$ cat config.mk
export PLATFORM = ihp-sg13g2
export DESIGN_NAME = bus_xfer_ctrl_flat
export DESIGN_NICKNAME = d
export VERILOG_FILES = /design/src/rtl/bus_xfer_pkg.sv /design/src/rtl/bus_xfer_ctrl_if.sv /design/src/rtl/bus_xfer_fifo.sv /design/src/rtl/bus_xfer_ctrl.sv /design/src/flat_wrapper.sv
export SDC_FILE = /design/constraint.sdc
export NUM_CORES = 1
export LEC_CHECK = 0
export BUFFER_PORTS_ARGS = -buffer_cell sg13g2_buf_2
export CAP_MARGIN = 20
export CORE_MARGIN = 24
export CORE_UTILIZATION = 56
export DETAILED_ROUTE_END_ITERATION = 6
export GPL_TIMING_DRIVEN = 0
export PLACE_DENSITY = 0.77
export SLEW_MARGIN = 10
export SYNTH_ARGS = -nofsm -noshare
export SYNTH_HDL_FRONTEND = slang
export SYNTH_SLANG_ARGS = --single-unit
export TNS_END_PERCENT = 30
$ cat constraint.sdc
create_clock -name clock -period 1.3 [get_ports clock]
set_input_delay 0.065 -clock clock [delete_from_list [all_inputs] [get_ports clock]]
set_output_delay 0.065 -clock clock [all_outputs]
set_load 0.03 [all_outputs]
$ cat src/rtl/bus_xfer_pkg.sv
// bus_xfer_pkg: shared definitions for the bus transfer sequencer.
//   - Bus source / destination codes as seen by the datapath bus mux.
//   - Default bus widths (NSRC, NDST) and request word layout.
//   - FSM state encoding for bus_xfer_ctrl.
// Optional feature macro used by the slice: BUS_XFER_STATS_EN.
package bus_xfer_pkg;

  localparam int NSRC   = 24;
  localparam int NDST   = 24;
  localparam int CODE_W = 5;
  // A queued request is {source code, destination code}.
  localparam int REQ_W  = 2 * CODE_W;

  localparam logic [CODE_W-1:0]
    SRC_R0  = 5'd0,  SRC_R1  = 5'd1,  SRC_R2  = 5'd2,  SRC_R3  = 5'd3,
    SRC_R4  = 5'd4,  SRC_R5  = 5'd5,  SRC_R6  = 5'd6,  SRC_R7  = 5'd7,
    SRC_R8  = 5'd8,  SRC_R9  = 5'd9,  SRC_R10 = 5'd10, SRC_R11 = 5'd11,
    SRC_R12 = 5'd12, SRC_R13 = 5'd13, SRC_R14 = 5'd14, SRC_R15 = 5'd15,
    SRC_HI  = 5'd16, SRC_LO  = 5'd17, SRC_ZHIGH = 5'd18, SRC_ZLOW = 5'd19,
    SRC_PC  = 5'd20, SRC_MDR = 5'd21, SRC_INPORT = 5'd22, SRC_C = 5'd23;

  localparam logic [CODE_W-1:0]
    DST_R0  = 5'd0,  DST_R1  = 5'd1,  DST_R2  = 5'd2,  DST_R3  = 5'd3,
    DST_R4  = 5'd4,  DST_R5  = 5'd5,  DST_R6  = 5'd6,  DST_R7  = 5'd7,
    DST_R8  = 5'd8,  DST_R9  = 5'd9,  DST_R10 = 5'd10, DST_R11 = 5'd11,
    DST_R12 = 5'd12, DST_R13 = 5'd13, DST_R14 = 5'd14, DST_R15 = 5'd15,
    DST_HI  = 5'd16, DST_LO  = 5'd17, DST_PC  = 5'd18, DST_MDR = 5'd19,
    DST_MAR = 5'd20, DST_IR  = 5'd21, DST_Y   = 5'd22, DST_OUTPORT = 5'd23;

  typedef enum logic [1:0] {
    IDLE  = 2'd0,
    DRIVE = 2'd1,
    LATCH = 2'd2
  } state_e;

endpackage

$ cat src/rtl/bus_xfer_ctrl_if.sv
// bus_xfer_ctrl_if: request handshake plus bus enable outputs of bus_xfer_ctrl.
//   master modport: control unit side (offers requests, observes enables/status).
//   slave  modport: bus_xfer_ctrl side.
//   Signals: req_valid/req_ready/req_src/req_dst, src_out[NSRC], dst_in[NDST],
//            busy, xfer_done, xfer_err, level[clog2(DEPTH)+1].
//   With BUS_XFER_STATS_EN defined: xfer_count[15:0], err_count[7:0].
interface bus_xfer_ctrl_if #(
  parameter int DEPTH = 4,
  parameter int NSRC  = bus_xfer_pkg::NSRC,
  parameter int NDST  = bus_xfer_pkg::NDST
);
  localparam int LVL_W = $clog2(DEPTH) + 1;

  logic             req_valid;
  logic             req_ready;
  logic [4:0]       req_src;
  logic [4:0]       req_dst;
  logic [NSRC-1:0]  src_out;
  logic [NDST-1:0]  dst_in;
  logic             busy;
  logic             xfer_done;
  logic             xfer_err;
  logic [LVL_W-1:0] level;
`ifdef BUS_XFER_STATS_EN
  logic [15:0]      xfer_count;
  logic [7:0]       err_count;
`endif

  modport master (
    output req_valid, req_src, req_dst,
    input  req_ready, src_out, dst_in, busy, xfer_done, xfer_err, level
`ifdef BUS_XFER_STATS_EN
    , input xfer_count, err_count
`endif
  );

  modport slave (
    input  req_valid, req_src, req_dst,
    output req_ready, src_out, dst_in, busy, xfer_done, xfer_err, level
`ifdef BUS_XFER_STATS_EN
    , output xfer_count, err_count
`endif
  );

endinterface

$ cat src/rtl/bus_xfer_fifo.sv
// bus_xfer_fifo: synchronous DEPTH x WIDTH request FIFO with explicit occupancy counter.
//   clk_i, rst_i   : clock, synchronous active-high reset (pointers/level only)
//   push_i, data_i : write request (ignored when full)
//   pop_i, data_o  : read request (ignored when empty); data_o shows the head
//   full_o, empty_o, level_o : status, derived from registered occupancy
module bus_xfer_fifo #(
  parameter int DEPTH = 4,
  parameter int WIDTH = bus_xfer_pkg::REQ_W
) (
  input  logic                       clk_i,
  input  logic                       rst_i,
  input  logic                       push_i,
  input  logic [WIDTH-1:0]           data_i,
  input  logic                       pop_i,
  output logic [WIDTH-1:0]           data_o,
  output logic                       full_o,
  output logic                       empty_o,
  output logic [$clog2(DEPTH):0]     level_o
);
  import bus_xfer_pkg::*;

  localparam int PTR_W = $clog2(DEPTH);
  localparam int LVL_W = PTR_W + 1;

  logic [WIDTH-1:0] mem_q [DEPTH];
  logic [PTR_W-1:0] wr_ptr_q, rd_ptr_q;
  logic [LVL_W-1:0] level_q;
  logic             push_ok, pop_ok;

  assign full_o  = (level_q == LVL_W'(DEPTH));
  assign empty_o = (level_q == '0);
  assign level_o = level_q;
  assign push_ok = push_i && !full_o;
  assign pop_ok  = pop_i && !empty_o;
  assign data_o  = mem_q[rd_ptr_q];

  // DEPTH is a power of two, so pointers wrap naturally.
  always_ff @(posedge clk_i) begin
    if (rst_i) begin
      wr_ptr_q <= '0;
      rd_ptr_q <= '0;
      level_q  <= '0;
    end else begin
      if (push_ok) wr_ptr_q <= wr_ptr_q + PTR_W'(1);
      if (pop_ok)  rd_ptr_q <= rd_ptr_q + PTR_W'(1);
      case ({push_ok, pop_ok})
        2'b10:   level_q <= level_q + LVL_W'(1);
        2'b01:   level_q <= level_q - LVL_W'(1);
        default: level_q <= level_q;
      endcase
    end
  end

  always_ff @(posedge clk_i) begin
    if (push_ok) mem_q[wr_ptr_q] <= data_i;
  end

endmodule

$ cat src/rtl/bus_xfer_ctrl.sv
// bus_xfer_ctrl: bus-side transfer sequencer driving the datapath bus mux.
//   clock : rising-edge clock
//   clear : synchronous active-high reset (also aborts an in-flight transfer)
//   bus   : bus_xfer_ctrl_if.slave -- request handshake in, one-hot src_out /
//           dst_in enables, busy, xfer_done / xfer_err pulses, FIFO level out.
// Each queued {src, dst} request becomes one DRIVE cycle (source enable only,
// bus settles) followed by one LATCH cycle (source held, destination enable and
// xfer_done). Requests with codes outside the bus width are dropped with xfer_err.
// Optional: BUS_XFER_STATS_EN adds xfer_count (wrapping) and err_count (saturating).
module bus_xfer_ctrl #(
  parameter int DEPTH = 4,
  parameter int NSRC  = bus_xfer_pkg::NSRC,
  parameter int NDST  = bus_xfer_pkg::NDST
) (
  input  logic           clock,
  input  logic           clear,
  bus_xfer_ctrl_if.slave bus
);
  import bus_xfer_pkg::*;

  localparam int LVL_W = $clog2(DEPTH) + 1;

  state_e            state_q, state_d;
  logic [NSRC-1:0]   src_out_q, src_out_d;
  logic [NDST-1:0]   dst_in_q, dst_in_d;
  logic              done_q, done_d;
  logic              err_q, err_d;
  logic [CODE_W-1:0] dst_code_q, dst_code_d;

  logic              fifo_push, fifo_pop, fifo_full, fifo_empty;
  logic [REQ_W-1:0]  fifo_head;
  logic [LVL_W-1:0]  fifo_level;
  logic [CODE_W-1:0] head_src, head_dst;
  logic              head_ok;

  function automatic logic [NSRC-1:0] src_onehot(input logic [CODE_W-1:0] code);
    logic [NSRC-1:0] v;
    v = '0;
    for (int i = 0; i < NSRC; i++) v[i] = (int'(code) == i);
    return v;
  endfunction

  function automatic logic [NDST-1:0] dst_onehot(input logic [CODE_W-1:0] code);
    logic [NDST-1:0] v;
    v = '0;
    for (int i = 0; i < NDST; i++) v[i] = (int'(code) == i);
    return v;
  endfunction

  assign fifo_push = bus.req_valid && !fifo_full;

  bus_xfer_fifo #(
    .DEPTH (DEPTH),
    .WIDTH (REQ_W)
  ) u_fifo (
    .clk_i   (clock),
    .rst_i   (clear),
    .push_i  (fifo_push),
    .data_i  ({bus.req_src, bus.req_dst}),
    .pop_i   (fifo_pop),
    .data_o  (fifo_head),
    .full_o  (fifo_full),
    .empty_o (fifo_empty),
    .level_o (fifo_level)
  );

  assign head_src = fifo_head[REQ_W-1:CODE_W];
  assign head_dst = fifo_head[CODE_W-1:0];
  assign head_ok  = (int'(head_src) < NSRC) && (int'(head_dst) < NDST);

  // Outputs are registered: the next-state logic also computes what the
  // enables must show while in the next state.
  always_comb begin
    state_d    = state_q;
    src_out_d  = '0;
    dst_in_d   = '0;
    done_d     = 1'b0;
    err_d      = 1'b0;
    dst_code_d = dst_code_q;
    fifo_pop   = 1'b0;
    case (state_q)
      IDLE, LATCH: begin
        // LATCH is the last cycle of a transfer, so the bus is free to start
        // the next one immediately; this gives the 2-cycle cadence.
        state_d = IDLE;
        if (!fifo_empty) begin
          fifo_pop = 1'b1;
          if (head_ok) begin
            state_d    = DRIVE;
            src_out_d  = src_onehot(head_src);
            dst_code_d = head_dst;
          end else begin
            err_d = 1'b1;
          end
        end
      end
      DRIVE: begin
        state_d   = LATCH;
        src_out_d = src_out_q;
        dst_in_d  = dst_onehot(dst_code_q);
        done_d    = 1'b1;
      end
      default: state_d = IDLE;
    endcase
  end

  always_ff @(posedge clock) begin
    if (clear) begin
      state_q   <= IDLE;
      src_out_q <= '0;
      dst_in_q  <= '0;
      done_q    <= 1'b0;
      err_q     <= 1'b0;
    end else begin
      state_q   <= state_d;
      src_out_q <= src_out_d;
      dst_in_q  <= dst_in_d;
      done_q    <= done_d;
      err_q     <= err_d;
    end
  end

  always_ff @(posedge clock) begin
    dst_code_q <= dst_code_d;
  end

  assign bus.req_ready = !fifo_full;
  assign bus.src_out   = src_out_q;
  assign bus.dst_in    = dst_in_q;
  assign bus.xfer_done = done_q;
  assign bus.xfer_err  = err_q;
  assign bus.level     = fifo_level;
  assign bus.busy      = !fifo_empty || (state_q != IDLE);

`ifdef BUS_XFER_STATS_EN
  logic [15:0] xfer_count_q;
  logic [7:0]  err_count_q;

  always_ff @(posedge clock) begin
    if (clear) begin
      xfer_count_q <= '0;
      err_count_q  <= '0;
    end else begin
      if (done_q) xfer_count_q <= xfer_count_q + 16'd1;
      if (err_q && (err_count_q != 8'hFF)) err_count_q <= err_count_q + 8'd1;
    end
  end

  assign bus.xfer_count = xfer_count_q;
  assign bus.err_count  = err_count_q;
`endif

endmodule

$ cat src/flat_wrapper.sv
// flat-port wrapper written by rule: the top's interface ports become plain ports
module bus_xfer_ctrl_flat import bus_xfer_pkg::*;
#(
  parameter int DEPTH = 4,
  parameter int NSRC  = bus_xfer_pkg::NSRC,
  parameter int NDST  = bus_xfer_pkg::NDST
)
  (clock, clear, bus_req_valid, bus_req_src, bus_req_dst, bus_req_ready, bus_src_out, bus_dst_in, bus_busy, bus_xfer_done, bus_xfer_err, bus_level);
  bus_xfer_ctrl_if #(.DEPTH(DEPTH), .NSRC(NSRC), .NDST(NDST)) bus_i ();
  input  logic clock;
  input  logic clear;
  input wire logic [$bits(bus_i.req_valid)-1:0] bus_req_valid;
  input wire logic [$bits(bus_i.req_src)-1:0] bus_req_src;
  input wire logic [$bits(bus_i.req_dst)-1:0] bus_req_dst;
  output wire logic [$bits(bus_i.req_ready)-1:0] bus_req_ready;
  output wire logic [$bits(bus_i.src_out)-1:0] bus_src_out;
  output wire logic [$bits(bus_i.dst_in)-1:0] bus_dst_in;
  output wire logic [$bits(bus_i.busy)-1:0] bus_busy;
  output wire logic [$bits(bus_i.xfer_done)-1:0] bus_xfer_done;
  output wire logic [$bits(bus_i.xfer_err)-1:0] bus_xfer_err;
  output wire logic [$bits(bus_i.level)-1:0] bus_level;
  assign bus_i.req_valid = bus_req_valid;
  assign bus_i.req_src = bus_req_src;
  assign bus_i.req_dst = bus_req_dst;
  assign bus_req_ready = bus_i.req_ready;
  assign bus_src_out = bus_i.src_out;
  assign bus_dst_in = bus_i.dst_in;
  assign bus_busy = bus_i.busy;
  assign bus_xfer_done = bus_i.xfer_done;
  assign bus_xfer_err = bus_i.xfer_err;
  assign bus_level = bus_i.level;
  bus_xfer_ctrl #(.DEPTH(DEPTH), .NSRC(NSRC), .NDST(NDST)) u_core (.clock(clock), .clear(clear), .bus(bus_i));
endmodule
## Word-level counts from Yosys, hierarchy flattened

Memories as Yosys holds them, arrays and structs flattened. A register that Yosys moved wholly into a read port is not among the register bits.
Index checks and enable logic that the tools add are counted.

| operators by class | value |
|---|---|
| add/subtract/negate cells | 4 |
| magnitude comparators | 2 |
| equality and inequality tests | 51 |
| multiplexer cells | 15 |
| bitwise logic cells | 3 |
| reduce and logical (&&, ||, !) cells | 17 |

Operators by type and width:

| cell | count |
|---|---|
| equality test 5 bit (second input constant) | 32 |
| 2-to-1 mux 24 bit | 2 |
| one-hot mux 24 bit (2 select lines) | 1 |
| equality test 5 x 4 -> 1 bit (second input constant) | 8 |
| equality test 5 x 3 -> 1 bit (second input constant) | 4 |
| equality test 5 x 2 -> 1 bit (second input constant) | 2 |
| logical NOT 5 bit | 2 |
| less-than comparator 5 bit (second input constant) | 2 |
| 2-to-1 mux 1 bit | 7 |
| 2-to-1 mux 2 bit | 3 |
| one-hot mux 3 bit (2 select lines) | 1 |
| adder 2 x 1 -> 2 bit (second input constant) | 2 |
| equality test 2 x 1 -> 1 bit (second input constant) | 2 |
| equality test 2 bit (second input constant) | 2 |
| logical AND 1 bit | 4 |
| one-hot mux 2 bit (2 select lines) | 1 |
| nonzero test 2 bit | 2 |
| OR reduction 2 bit | 2 |
| adder 3 x 1 -> 3 bit (second input constant) | 1 |
| equality test 3 bit (second input constant) | 1 |
| logical NOT 3 bit | 1 |
| NOT 1 bit | 3 |
| AND reduction 3 bit | 1 |
| OR reduction 3 bit | 1 |
| other kinds (4) | 5 |

| word-level totals | value |
|---|---|
| flip-flop bits (word level) | 64 |
| bits in writable memories | 40 |
| output and inout port bits | 55 |
| logic and storage cells | 102 |
| memories | 1 |

Memories:

| name | words | bits a word | read ports | clocked after Yosys merged registers in | write ports | line | text |
|---|---|---|---|---|---|---|---|
| u_core.u_fifo.mem_q | 4 | 10 | 1 | 1 | 1 | bus_xfer_fifo.sv:25 | `logic [WIDTH-1:0] mem_q [DEPTH];` |

## Longest topological paths before layout

Gate-level depths: netlist of the first run.

| depth | value |
|---|---|
| depth after elaboration | 6 |
| gate-level depth with buffers | 6 |

## Modules after synthesis

From an unflattened synthesis of the first run, not the netlist that was laid out.

| second synthesis, totals | value |
|---|---|
| cells, all modules | 349 |
| area total of the unflattened synthesis | 8177.5 um2 |

By module, submodules not included:

| module | instances | cells each | area an instance (um2) | sequential area each (um2) |
|---|---|---|---|---|
| bus_xfer_ctrl | 1 | 198 | 4124.1 | 2792.4 |
| bus_xfer_fifo | 1 | 151 | 4053.4 | 2400.5 |

## Least setup slack after synthesis of the first run

No wires, ideal clock.

| timing path | value |
|---|---|
| path kind | reg-to-reg |
| start point | reg u_core.u_fifo.level_q[0] (netlist: u_core.u_fifo.level_o[0]) |
| end point | reg u_core.src_out_q[14] (netlist: u_core.bus.src_out[14]) |
| setup time | 130 ps |
| arrival time | 1014 ps |
| required time | 1170 ps |
| slack | 156 ps |
| stages on the path, launching flop included | 7 |
| buffers on the path | 1 |
| clock period less this slack | 1144 ps |
| cells stage by stage | dfrbpq_1 -> nor3_1 -> or2_1 -> buf_1 -> nor3_1 -> nand3_1 -> o21ai_1 |

| on the way | value |
|---|---|
| longest elaborated chain between the ends | 3 |

Ends and longest elaborated chain:

| element | line | text |
|---|---|---|
| from (decl) | bus_xfer_fifo.sv:27 | `logic [LVL_W-1:0] level_q;` |
| from (signal assigned) | bus_xfer_fifo.sv:47 | `2'b10: level_q <= level_q + LVL_W'(1);` |
| from (signal assigned) | bus_xfer_fifo.sv:48 | `2'b01: level_q <= level_q - LVL_W'(1);` |
| from (signal assigned) | bus_xfer_fifo.sv:49 | `default: level_q <= level_q;` |
| logical NOT 3 bit | bus_xfer_fifo.sv:31 | `assign empty_o = (level_q == '0);` |
| 2-to-1 mux 24 bit | bus_xfer_ctrl.sv:86 | `if (!fifo_empty) begin` |
| one-hot mux 24 bit (2 select lines) | bus_xfer_ctrl.sv:81 | `case (state_q)` |
| to (signal assigned) | bus_xfer_ctrl.sv:116 | `src_out_q <= src_out_d;` |
| to (decl) | bus_xfer_ctrl.sv:24 | `logic [NSRC-1:0] src_out_q, src_out_d;` |

Every way passes these cells.
A chain may end at the register's enable or synchronous reset.

==> run_results.csv, run 1 <==
group,metric,value,unit
run_status,status,"finished, violations left",
run_status,violations,"max-fanout violations",
power,power_frac_clock,19.3,%
critical_path,cp.arrival,1460,ps
yosys,syn_area,7990,um2
critical_path,regToRegSetupSlack,50,ps
yosys,synth_seq_cells,106,
global_route,grt_max_degree,17,
clock_tree,cts_sinks,106,
sta,finalMaxSlewViolations,0,
sta,rsz0062_at_grt,"true",
drt,viasPerCell,5.20,
floorplanning,die_w,167,um
floorplanning,n_tap_cell,0,
clock_tree,path_clk_slew,40,ps
sta,fin_crit_sh,96.4,%
clock_tree,cts_root_buf,"buf_4",
power,ir_drop,12500,uV
placement,io_buffers,67,
drt,vias,3030,
yosys,seq_area_frac_synth,65.0,%
floorplanning,num_rows,30,
power,seqPwrFrac,59.6,%
drt,wl_per_cell,24.3,um
placement,dp_hpwl,10500,um
min_path,hp-class,"input pin to flop",
sta,report.final.hold_viol_count,0,
yosys,synth_top_cell_by_area,"dfrbpq_1",
global_route,grt_usage,6.99,%
layout,fin_cells,583,
sta,fin_setup_tns,0,ps
yosys,avgSynthCellArea,23.8,um2
global_route,antenna_found_initial,0,
drt,drtIter0Drc,207,
clock_tree,cts_inserted_buffers,17,
power,power_leakage,267,nW
yosys,synthTopCellsByArea,"dfrbpq_1 65%, mux2_1 10%, mux4_1 4.8%",
critical_path,cpMaxStageDelayCell,"mux4_1",
power,combPwrFrac,21.1,%
critical_path,crit_family,"simple AND/OR/NAND/NOR gates",
floorplanning,start_util,59.2,%
critical_path,critPathLaunchType,"flop",
critical_path,crit_path_end_kind,"flop",
clock_tree,clkLatencyLatePin,340,ps
clock_tree,htreeDepth,4,
yosys,synth_top_cell_area_share,65.0,%
sta,setup_violations,0,
layout,drive_above_1_share,21.3,%
sta,finClkSkew,6.57,ps
critical_path,path_max_fanout,8,
run,maxCapViolCount,0,
sta,tightest_slew,248,ps
sta,max_freq,0.798,GHz
power,sw_frac_of_total,21.3,%
yosys,synthFlopType,"dfrbpq_1",
placement,gp_congestion,0.548,
drt,drc,0,
critical_path,path_buf_inv,1,
critical_path,slowest_delay,270,ps
yosys,syn_inst,336,
power,power_switching,1.89,mW
global_route,grt_pass1_vias,3136,
clock_tree,cts.path.max_buffers,2,
global_route,gr-total-overflow,0,
sta,finalCriticalPeriod,1250,ps
layout,fin_area,10400,um2
clock_tree,cts_tree,"done",
global_route,grt_pass1_wl,21900,um
layout,fin_util,77.1,%
critical_path,crit_chain,"buf_16 -> mux4_1 -> nor3_2 -> nor2b_2 -> nand2b_1 -> o21ai_1",
placement,placed_area,9450,um2
floorplanning,io_pins,68,
yosys,ys.warnings.count,1,
power,p_per_area,851,nW/um2
drt,finalWirelength,14200,um
critical_path,crit_required,1510,ps
layout,nets,592,
layout,area_growth,30.2,%
floorplanning,die_h,167,um
floorplanning,coreArea,13500,um2
drt,drtAntennaViolNets,0,
floorplanning,die-area,28000,um2
drt,first_pass_iters,4,
layout,antenna_cells,0,
yosys,yosysUniqueCellTypes,30,
power,p_int,6.97,mW
sta,holdWs,39.1,ps
sta,drv_fanout,1,
sta,relSlewSlack,90.1,%
placement,place_inst,521,
critical_path,worstSetupPathType,"flop to flop",
Yosys cell counts (3+ instances only):
cell type / instances
inv_1: 5
o21ai_1: 24
nor3_1: 11
mux2_1: 45
nor4_1: 4
nor2_1: 27
a21oi_1: 4
nor2b_1: 3
mux4_1: 10
nand2b_1: 9
nor2b_2: 3
buf_1: 8
a21o_1: 3
xnor2_1: 3
nand3_1: 8
dfrbpq_1: 106
or2_1: 5
nand3b_1: 5
nand2_1: 38
cell families after synthesis:
group | share of synthesized area, %
compound gates | 3.97
flops | 65.0
simple gates | 12.6
xor+xnor | 0.727
buf+inv | 2.63
mux | 15.0
other cells | 0.0908
final timing paths:
kind                                        from  depth (start not counted)                               endpoint
hold / removal                     bus_req_valid                          4  u_core.u_fifo.level_o[2]$_SDFFE_PP0P_
setup reg to reg                            flop                          6    u_core.bus.src_out[19]$_SDFFE_PP0N_
setup / recovery                            flop                          6    u_core.bus.src_out[19]$_SDFFE_PP0N_
hold reg to reg   u_core.dst_code_q[0]$_DFFE_PP_                          1        u_core.bus.dst_in[0]$_SDFF_PP0_
state kept, by name, indices dropped and copies added, names as in the netlist, named ones only:
signal,cells
u_core.u_fifo.mem_q,40
u_core.bus.dst_in,24
u_core.bus.src_out,24
u_core.dst_code_q,5
u_core.u_fifo.level_o,3
u_core.state_q,2
u_core.u_fifo.rd_ptr_q,2
u_core.u_fifo.wr_ptr_q,2
u_core.bus.xfer_done,1
u_core.bus.xfer_err,1
cells in the final DEF, fill, tap and decap left out, types with 2 or more instances in the layout:
cell type	count
or3_1	2
buf_4	10
o21ai_1	24
buf_2	74
nor2b_2	3
nor4_1	3
dfrbpq_1	102
nor2b_1	3
or2_1	5
a21o_1	3
buf_8	19
nor3_2	3
nand2b_1	9
xnor2_1	3
buf_1	35
dlygate4sd3_1	11
a21oi_2	2
nor3_1	8
mux2_1	45
nand2_1	36
inv_1	10
nor2_1	26
nand2_2	4
tiehi	106
a21oi_1	3
nand3_1	8
mux4_1	10
dfrbpq_2	4
nand3b_1	5
power by group through the flow:
stage	combinational (mW)	sequential [mW]	clock, mW
detailed placement	1.61	5.32	0
floorplan	1.16	5.32	0
finish	1.87	5.27	1.71
global route	2.04	5.31	1.86
CTS	1.80	5.28	1.74
global placement	1.52	5.32	0
layer usage:
| layer | global-route usage (%) | vias up | wire length [um] |
|---|---|---|---|
| Metal5 | 0 | - | 0 |
| Metal3 | 10.1 | 30 | 5860 |
| Metal4 | 0 | 0 | 152 |
| Metal1 | - | 1645 | - |
| Metal2 | 18.8 | 1355 | 8160 |
worst reg2reg max path, stage by stage (launching register included):
cell and delay [ps]:
dfrbpq_2 210, buf_16 90, mux4_1 270, nor3_2 130, nor2b_2 180, nand2b_1 120, o21ai_1 120
repair_timing:
action / 4_1_cts / 5_1_grt
endpoints found under the hold margin: 43 / 0
endpoints found under the setup margin: 74 / 69
setup buffers: 14 / 15
hold buffers: 11 / 0
resized for setup: 22 / 9
pin swaps: 6 / 8
final cells by class:
class | count | area, um2
Timing Repair Buffer | 120 | 1210
Fill cell | 531 | 3100
Clock buffer | 17 | 392
Multi-Input combinational cell | 210 | 2630
Inverter | 5 | 29.0
Sequential cell | 106 | 5200
Tie cell | 106 | 769
Buffer | 13 | 138
Clock inverter | 6 | 32.7
stage by stage:
step           setup slack (ps)  power, mW
3_3_place_gp              -31.4       6.84
4_1_cts                    7.96       8.82
6_report                   46.4       8.85
3_5_place_dp               -490       6.93
2_1_floorplan               156       6.49
5_1_grt                   -19.0       9.22
Note: power is estimated with default switching activity, not from simulation.
==> run 2: changes to the inputs <==
--- a/config.mk
+++ b/config.mk
@@ -9,6 +9,7 @@
 export CAP_MARGIN = 20
 export CORE_MARGIN = 24
 export CORE_UTILIZATION = 56
+export CTS_BUF_LIST = sg13g2_buf_16
 export DETAILED_ROUTE_END_ITERATION = 6
 export GPL_TIMING_DRIVEN = 0
 export PLACE_DENSITY = 0.77
==> constraint.sdc (replaced) <==
create_clock -name clock -period 1.3 [get_ports clock]
set_input_delay 0.195 -clock clock [delete_from_list [all_inputs] [get_ports clock]]
set_output_delay 0.195 -clock clock [all_outputs]
set_load 0.03 [all_outputs]
==> run 2 against run 1 <==
Compared with the run above: the flow finishes with violations (max-fanout violations, negative setup slack); die area unchanged; fmax down 5.2%; register-to-register slack worse by 70 ps; power up 13%; sequential share of layout area down 1.2 points; global-route usage about the same; combinational power up 3%; via count up 0.40%; critical path type unchanged; hold slack better by 130 ps; non-clock buffer count down 7; core utilization up 1.8 points.
==> run_results.csv, run 2 (same netlist as run 1, synthesis figures left out) <==
group,metric,value,unit
drt,drc,0,
power,ir_drop,22500,uV
power,power_leakage,266,nW
layout,most-common-layout-cells,"106 x tiehi, 104 x dfrbpq_1, 76 x buf_2",
run_status,status,"finished, violations left",
floorplanning,num_rows,30,
drt,viasPerCell,5.28,
critical_path,critPathLaunchType,"flop",
layout,largest-register,"u_core.u_fifo.mem_q",
clock_tree,path_clk_slew,20,ps
layout,nets,585,
placement,gp_congestion,0.548,
sta,max_freq,0.756,GHz
placement,dp_hpwl,10500,um
critical_path,crit_required,1380,ps
clock_tree,clkLatencyLatePin,220,ps
placement,io_buffers,67,
min_path,hold_path_depth,2,
critical_path,worstSetupPathType,"flop to flop",
sta,finalCriticalPeriod,1320,ps
critical_path,cp.depth,8,
sta,report.final.hold_viol_count,0,
layout,largest_reg_flops,40,
critical_path,crit_path_end_kind,"flop",
floorplanning,start_util,59.2,%
drt,wl_per_cell,24.6,um
critical_path,cpMaxStageDelayCell,"mux4_1",
sta,drv_fanout,1,
floorplanning,io_pins,68,
sta,fin_setup_tns,-93.9,ps
sta,setup_violations,8,
drt,first_pass_iters,4,
clock_tree,cts.path.max_buffers,2,
sta,fin_ws,-22.8,ps
clock_tree,cts_sinks,106,
power,total_power,10.0,mW
sta,rsz0062_at_grt,"true",
drt,wl_metal2,8030,um
layout,antenna_cells,0,
global_route,antenna_found_initial,0,
sta,finClkSkew,5.86,ps
clock_tree,cts_inserted_buffers,17,
critical_path,crit_chain,"buf_16 -> buf_16 -> mux4_1 -> buf_1 -> nor3_2 -> nor2b_2 -> nand2b_1 -> o21ai_1",
layout,fin_util,78.9,%
critical_path,path_max_fanout,8,
drt,drtAntennaViolNets,0,
power,p_per_area,942,nW/um2
drt,routed-wl-metal4,165,um
layout,area_growth,33.3,%
global_route,grt_pass1_wl,22100,um
clock_tree,htreeDepth,4,
layout,fillCellCount,486,
drt,metal3_wirelength,5980,um
critical_path,crit_family,"simple AND/OR/NAND/NOR gates",
critical_path,timing.critical_path.mode_cell,"buf_16",
min_path,hp-class,"input pin to flop",
floorplanning,die_h,167,um
global_route,gr-total-overflow,0,
global_route,grt_pass1_vias,3132,
sta,fin_crit_sh,102,%
sta,tightest_slew,246,ps
run,maxCapViolCount,0,
critical_path,cp.arrival,1400,ps
drt,drtIter0Drc,96,
critical_path,path_buf_inv,3,
floorplanning,coreArea,13500,um2
floorplanning,die-area,28000,um2
drt,vias,3042,
clock_tree,cts_tree,"done",
critical_path,slowest_delay,260,ps
sta,holdWs,168,ps
drt,finalWirelength,14200,um
layout,drive_above_1_share,21.5,%
run_status,violations,"max-fanout violations, negative setup slack",
floorplanning,n_tap_cell,0,
floorplanning,die_w,167,um
global_route,grt_max_degree,17,
sta,relSlewSlack,90.2,%
layout,fin_cells,576,
critical_path,ff2ff_path_depth,8,
global_route,grt_usage,7.02,%
layout,layout_commonest_cell,"tiehi",
placement,place_inst,521,
sta,finalMaxSlewViolations,0,
clock_tree,cts_root_buf,"buf_16",
run 2: path summary, 6_finish.rpt:
check                            startpoint                                   to  slack, ps
min                                   clear       u_core.bus.xfer_err$_SDFF_PP0_        170
min reg2reg  u_core.dst_code_q[0]$_DFFE_PP_      u_core.bus.dst_in[0]$_SDFF_PP0_        260
max reg2reg                            flop  u_core.bus.src_out[19]$_SDFFE_PP0N_        -20
max                                    flop  u_core.bus.src_out[19]$_SDFFE_PP0N_        -20
run 2: layer usage:
layer   up-vias  global-route usage (%)  share of wire, %
Metal4        0                  0.0634               1.2
Metal3       29                    10.4                42
Metal1     1630                       -                 -
Metal2     1383                    18.6                57
Metal5        -                       0                 0
run 2: timing repair:
action                                  4_1_cts  5_1_grt
hold buffers                                  0        0
gates resized for setup                      21        7
endpoints found under the setup margin       72       62
pin swaps                                     6       10
setup buffers                                19       13
endpoints found under the hold margin         0        0
run 2: per-stage QoR:
step / setup WS, ps / instance area (um2)
finish: -22.8 / 10600
global route: -93.2 / 10600
CTS: 4.35 / 10500
detailed placement: -490 / 9450
global placement: -31.4 / 9360
floorplan: 156 / 8750
run 2: cell type report:
| cell class | count | area (um2) | area share (%) |
|---|---|---|---|
| clock inverters | 6 | 32.7 | 0.307 |
| repair buffers | 112 | 1050 | 9.87 |
| multi-input cells | 210 | 2610 | 24.5 |
| plain buffers | 14 | 183 | 1.72 |
| inverters | 5 | 29.0 | 0.273 |
| tie cells | 106 | 769 | 7.23 |
| clock buffers | 17 | 771 | 7.24 |
| flip-flops and latches | 106 | 5200 | 48.8 |
run 2: report_power, final:
| part | internal [mW] | switching [mW] |
|---|---|---|
| logic | 0.977 | 0.948 |
| registers | 5.09 | 0.194 |
| clock network | 1.90 | 0.918 |
==> run 3: changes to the inputs <==
--- a/config.mk
+++ b/config.mk
@@ -8,11 +8,11 @@
 export BUFFER_PORTS_ARGS = -buffer_cell sg13g2_buf_2
 export CAP_MARGIN = 20
 export CORE_MARGIN = 24
-export CORE_UTILIZATION = 56
+export CORE_UTILIZATION = 51
 export CTS_BUF_LIST = sg13g2_buf_16
 export DETAILED_ROUTE_END_ITERATION = 6
 export GPL_TIMING_DRIVEN = 0
-export PLACE_DENSITY = 0.77
+export PLACE_DENSITY = 0.74
 export SLEW_MARGIN = 10
 export SYNTH_ARGS = -nofsm -noshare
 export SYNTH_HDL_FRONTEND = slang
==> constraint.sdc (replaced) <==
create_clock -name clock -period 1.1 [get_ports clock]
set_input_delay 0.165 -clock clock [delete_from_list [all_inputs] [get_ports clock]]
set_output_delay 0.165 -clock clock [all_outputs]
set_load 0.03 [all_outputs]
==> run 3 against run 2 <==
Compared with the run above: the run still ends with max-fanout violations, negative setup slack unresolved; register-to-register slack got worse by 140 ps; via count rose by 0.36%; fmax rose by 4.4%; critical path depth fell by 1; sequential share of layout area fell by 0.90 points; setup slack got worse by 140 ps; clock-buffer cell count did not move; non-clock buffer count fell by 5; clock power rose by 21%; sequential cell count did not move; critical endpoint unchanged.
==> run_results.csv, run 3 (same netlist as run 1, synthesis figures left out) <==
group,metric,value,unit
run_status,status,"finished, violations left",
run_status,violations,"max-fanout violations, negative setup slack",
power,total_power,12.1,mW
sta,max_freq,0.790,GHz
placement,gp_congestion,0.521,
power,power_leakage,354,nW
clock_tree,cts.path.max_buffers,2,
drt,first_pass_iters,4,
power,p_per_area,1110,nW/um2
clock_tree,htreeDepth,4,
critical_path,ff2ff_path_depth,7,
global_route,gr-total-overflow,0,
drt,drtIter0Drc,148,
sta,report.final.hold_viol_count,0,
global_route,grt_pass1_wl,22800,um
sta,drv_fanout,1,
global_route,antenna_found_initial,0,
clock_tree,path_clk_slew,30,ps
sta,fin_crit_sh,115,%
floorplanning,start_util,52.9,%
layout,fin_area,10900,um2
layout,fin_util,71.9,%
layout,fin_cells,580,
layout,largest-register,"u_core.u_fifo.mem_q",
sta,tightest_slew,232,ps
floorplanning,n_tap_cell,0,
critical_path,cp.arrival,1340,ps
clock_tree,cts_root_buf,"buf_16",
sta,relSlewSlack,90.8,%
sta,finalCriticalPeriod,1270,ps
drt,vias,3053,
floorplanning,die-area,30000,um2
critical_path,worstSetupPathType,"flop to flop",
floorplanning,io_pins,68,
layout,area_growth,35.9,%
global_route,grt_pass1_vias,3208,
drt,finalWirelength,14800,um
layout,nets,580,
drt,drtAntennaViolNets,0,
sta,holdWs,140,ps
placement,preCtsSetupSlack,-676,ps
layout,multiInputGateArea,2700,um2
layout,seq_area,5200,um2
sta,setup_violations,54,
layout,fillCellCount,619,
min_path,hold_path_depth,2,
global_route,grt_max_degree,17,
layout,most-common-layout-cells,"106 x tiehi, 101 x dfrbpq_1, 82 x buf_2",
clock_tree,cts_tree,"done",
critical_path,crit_required,1180,ps
sta,rsz0062_at_grt,"true",
layout,largest_reg_flops,40,
placement,placed_area,9460,um2
critical_path,critPathLaunchType,"flop",
clock_tree,postCtsHoldBufs,0,
floorplanning,coreArea,15100,um2
critical_path,path_max_fanout,6,
sta,finalMaxSlewViolations,0,
clock_tree,cts_sinks,106,
run,maxCapViolCount,0,
placement,dp_hpwl,10500,um
placement,place_inst,521,
layout,antenna_cells,0,
floorplanning,die_h,173,um
critical_path,crit_path_end_kind,"flop",
global_route,grt_usage,6.64,%
drt,viasPerCell,5.26,
clock_tree,cts_inserted_buffers,17,
sta,finClkSkew,4.71,ps
sta,fin_setup_tns,-5050,ps
floorplanning,num_rows,32,
layout,drive_above_1_share,26.0,%
layout,layout_commonest_cell,"tiehi",
floorplanning,die_w,173,um
min_path,hp-class,"input pin to flop",
placement,io_buffers,67,
sta,fin_ws,-166,ps
power,ir_drop,31500,uV
clock_tree,clkLatencyLatePin,210,ps
drt,drc,0,
drt,wl_per_cell,25.6,um
## run 3: changes by cell type in the layout (fill, tap and decap cells not counted), moves of 5 or more
cell    change
nor2_1      -5
nor2_2      +5
inv_1       +9
buf_2       +6
buf_8       +7
nor3_2      +5
buf_1      -15
nor3_1      -5
## run 3: routing by layer
layer / GRT usage, % / wire [um] / vias to the layer above
Metal5: 0 / 0 / -
Metal3: 9.83 / 6020 / 57
Metal1: - / - / 1636
Metal4: 0 / 449 / 0
Metal2: 17.6 / 8360 / 1360
## run 3: layout make-up
| type | instances | share of cell area, % |
|---|---|---|
| tie cells | 106 | 7.09 |
| clock inverters | 15 | 0.752 |
| multi-input cells | 210 | 24.9 |
| clock buffers | 17 | 7.10 |
| inverters | 5 | 0.267 |
| flip-flops and latches | 106 | 47.9 |
| repair buffers | 109 | 10.7 |
| plain buffers | 12 | 1.32 |
## run 3: final timing paths
| kind | start | endpoint | slack (ps) |
|---|---|---|---|
| min reg2reg | u_core.dst_code_q[0]$_DFFE_PP_ | u_core.bus.dst_in[0]$_SDFF_PP0_ | 280 |
| max | flop | u_core.bus.src_out[19]$_SDFFE_PP0N_ | -170 |
| min | clear | u_core.bus.xfer_err$_SDFF_PP0_ | 140 |
| max reg2reg | flop | u_core.bus.src_out[19]$_SDFFE_PP0N_ | -170 |
## run 3: where the power goes
group / internal, mW / total, mW / switching (mW)
sequential: 6.02 / 6.28 / 0.254
clock: 2.27 / 3.40 / 1.13
combinational: 1.20 / 2.37 / 1.18
## run 3: timing repair
action / in CTS / in global routing
endpoints found under the setup margin: 85 / 97
endpoints found under the hold margin: 0 / 0
gates resized for setup: 30 / 35
setup buffers: 22 / 7
cloned: 0 / 0
pin swaps: 15 / 17
## run 3: worst max-delay path, cell delays in order, from the launching register on
cell      delay (ps)
dfrbpq_2         210
buf_16            90
mux4_1           280
a22oi_1          150
buf_2            120
nand3_1           80
buf_4            110
o21ai_1           90
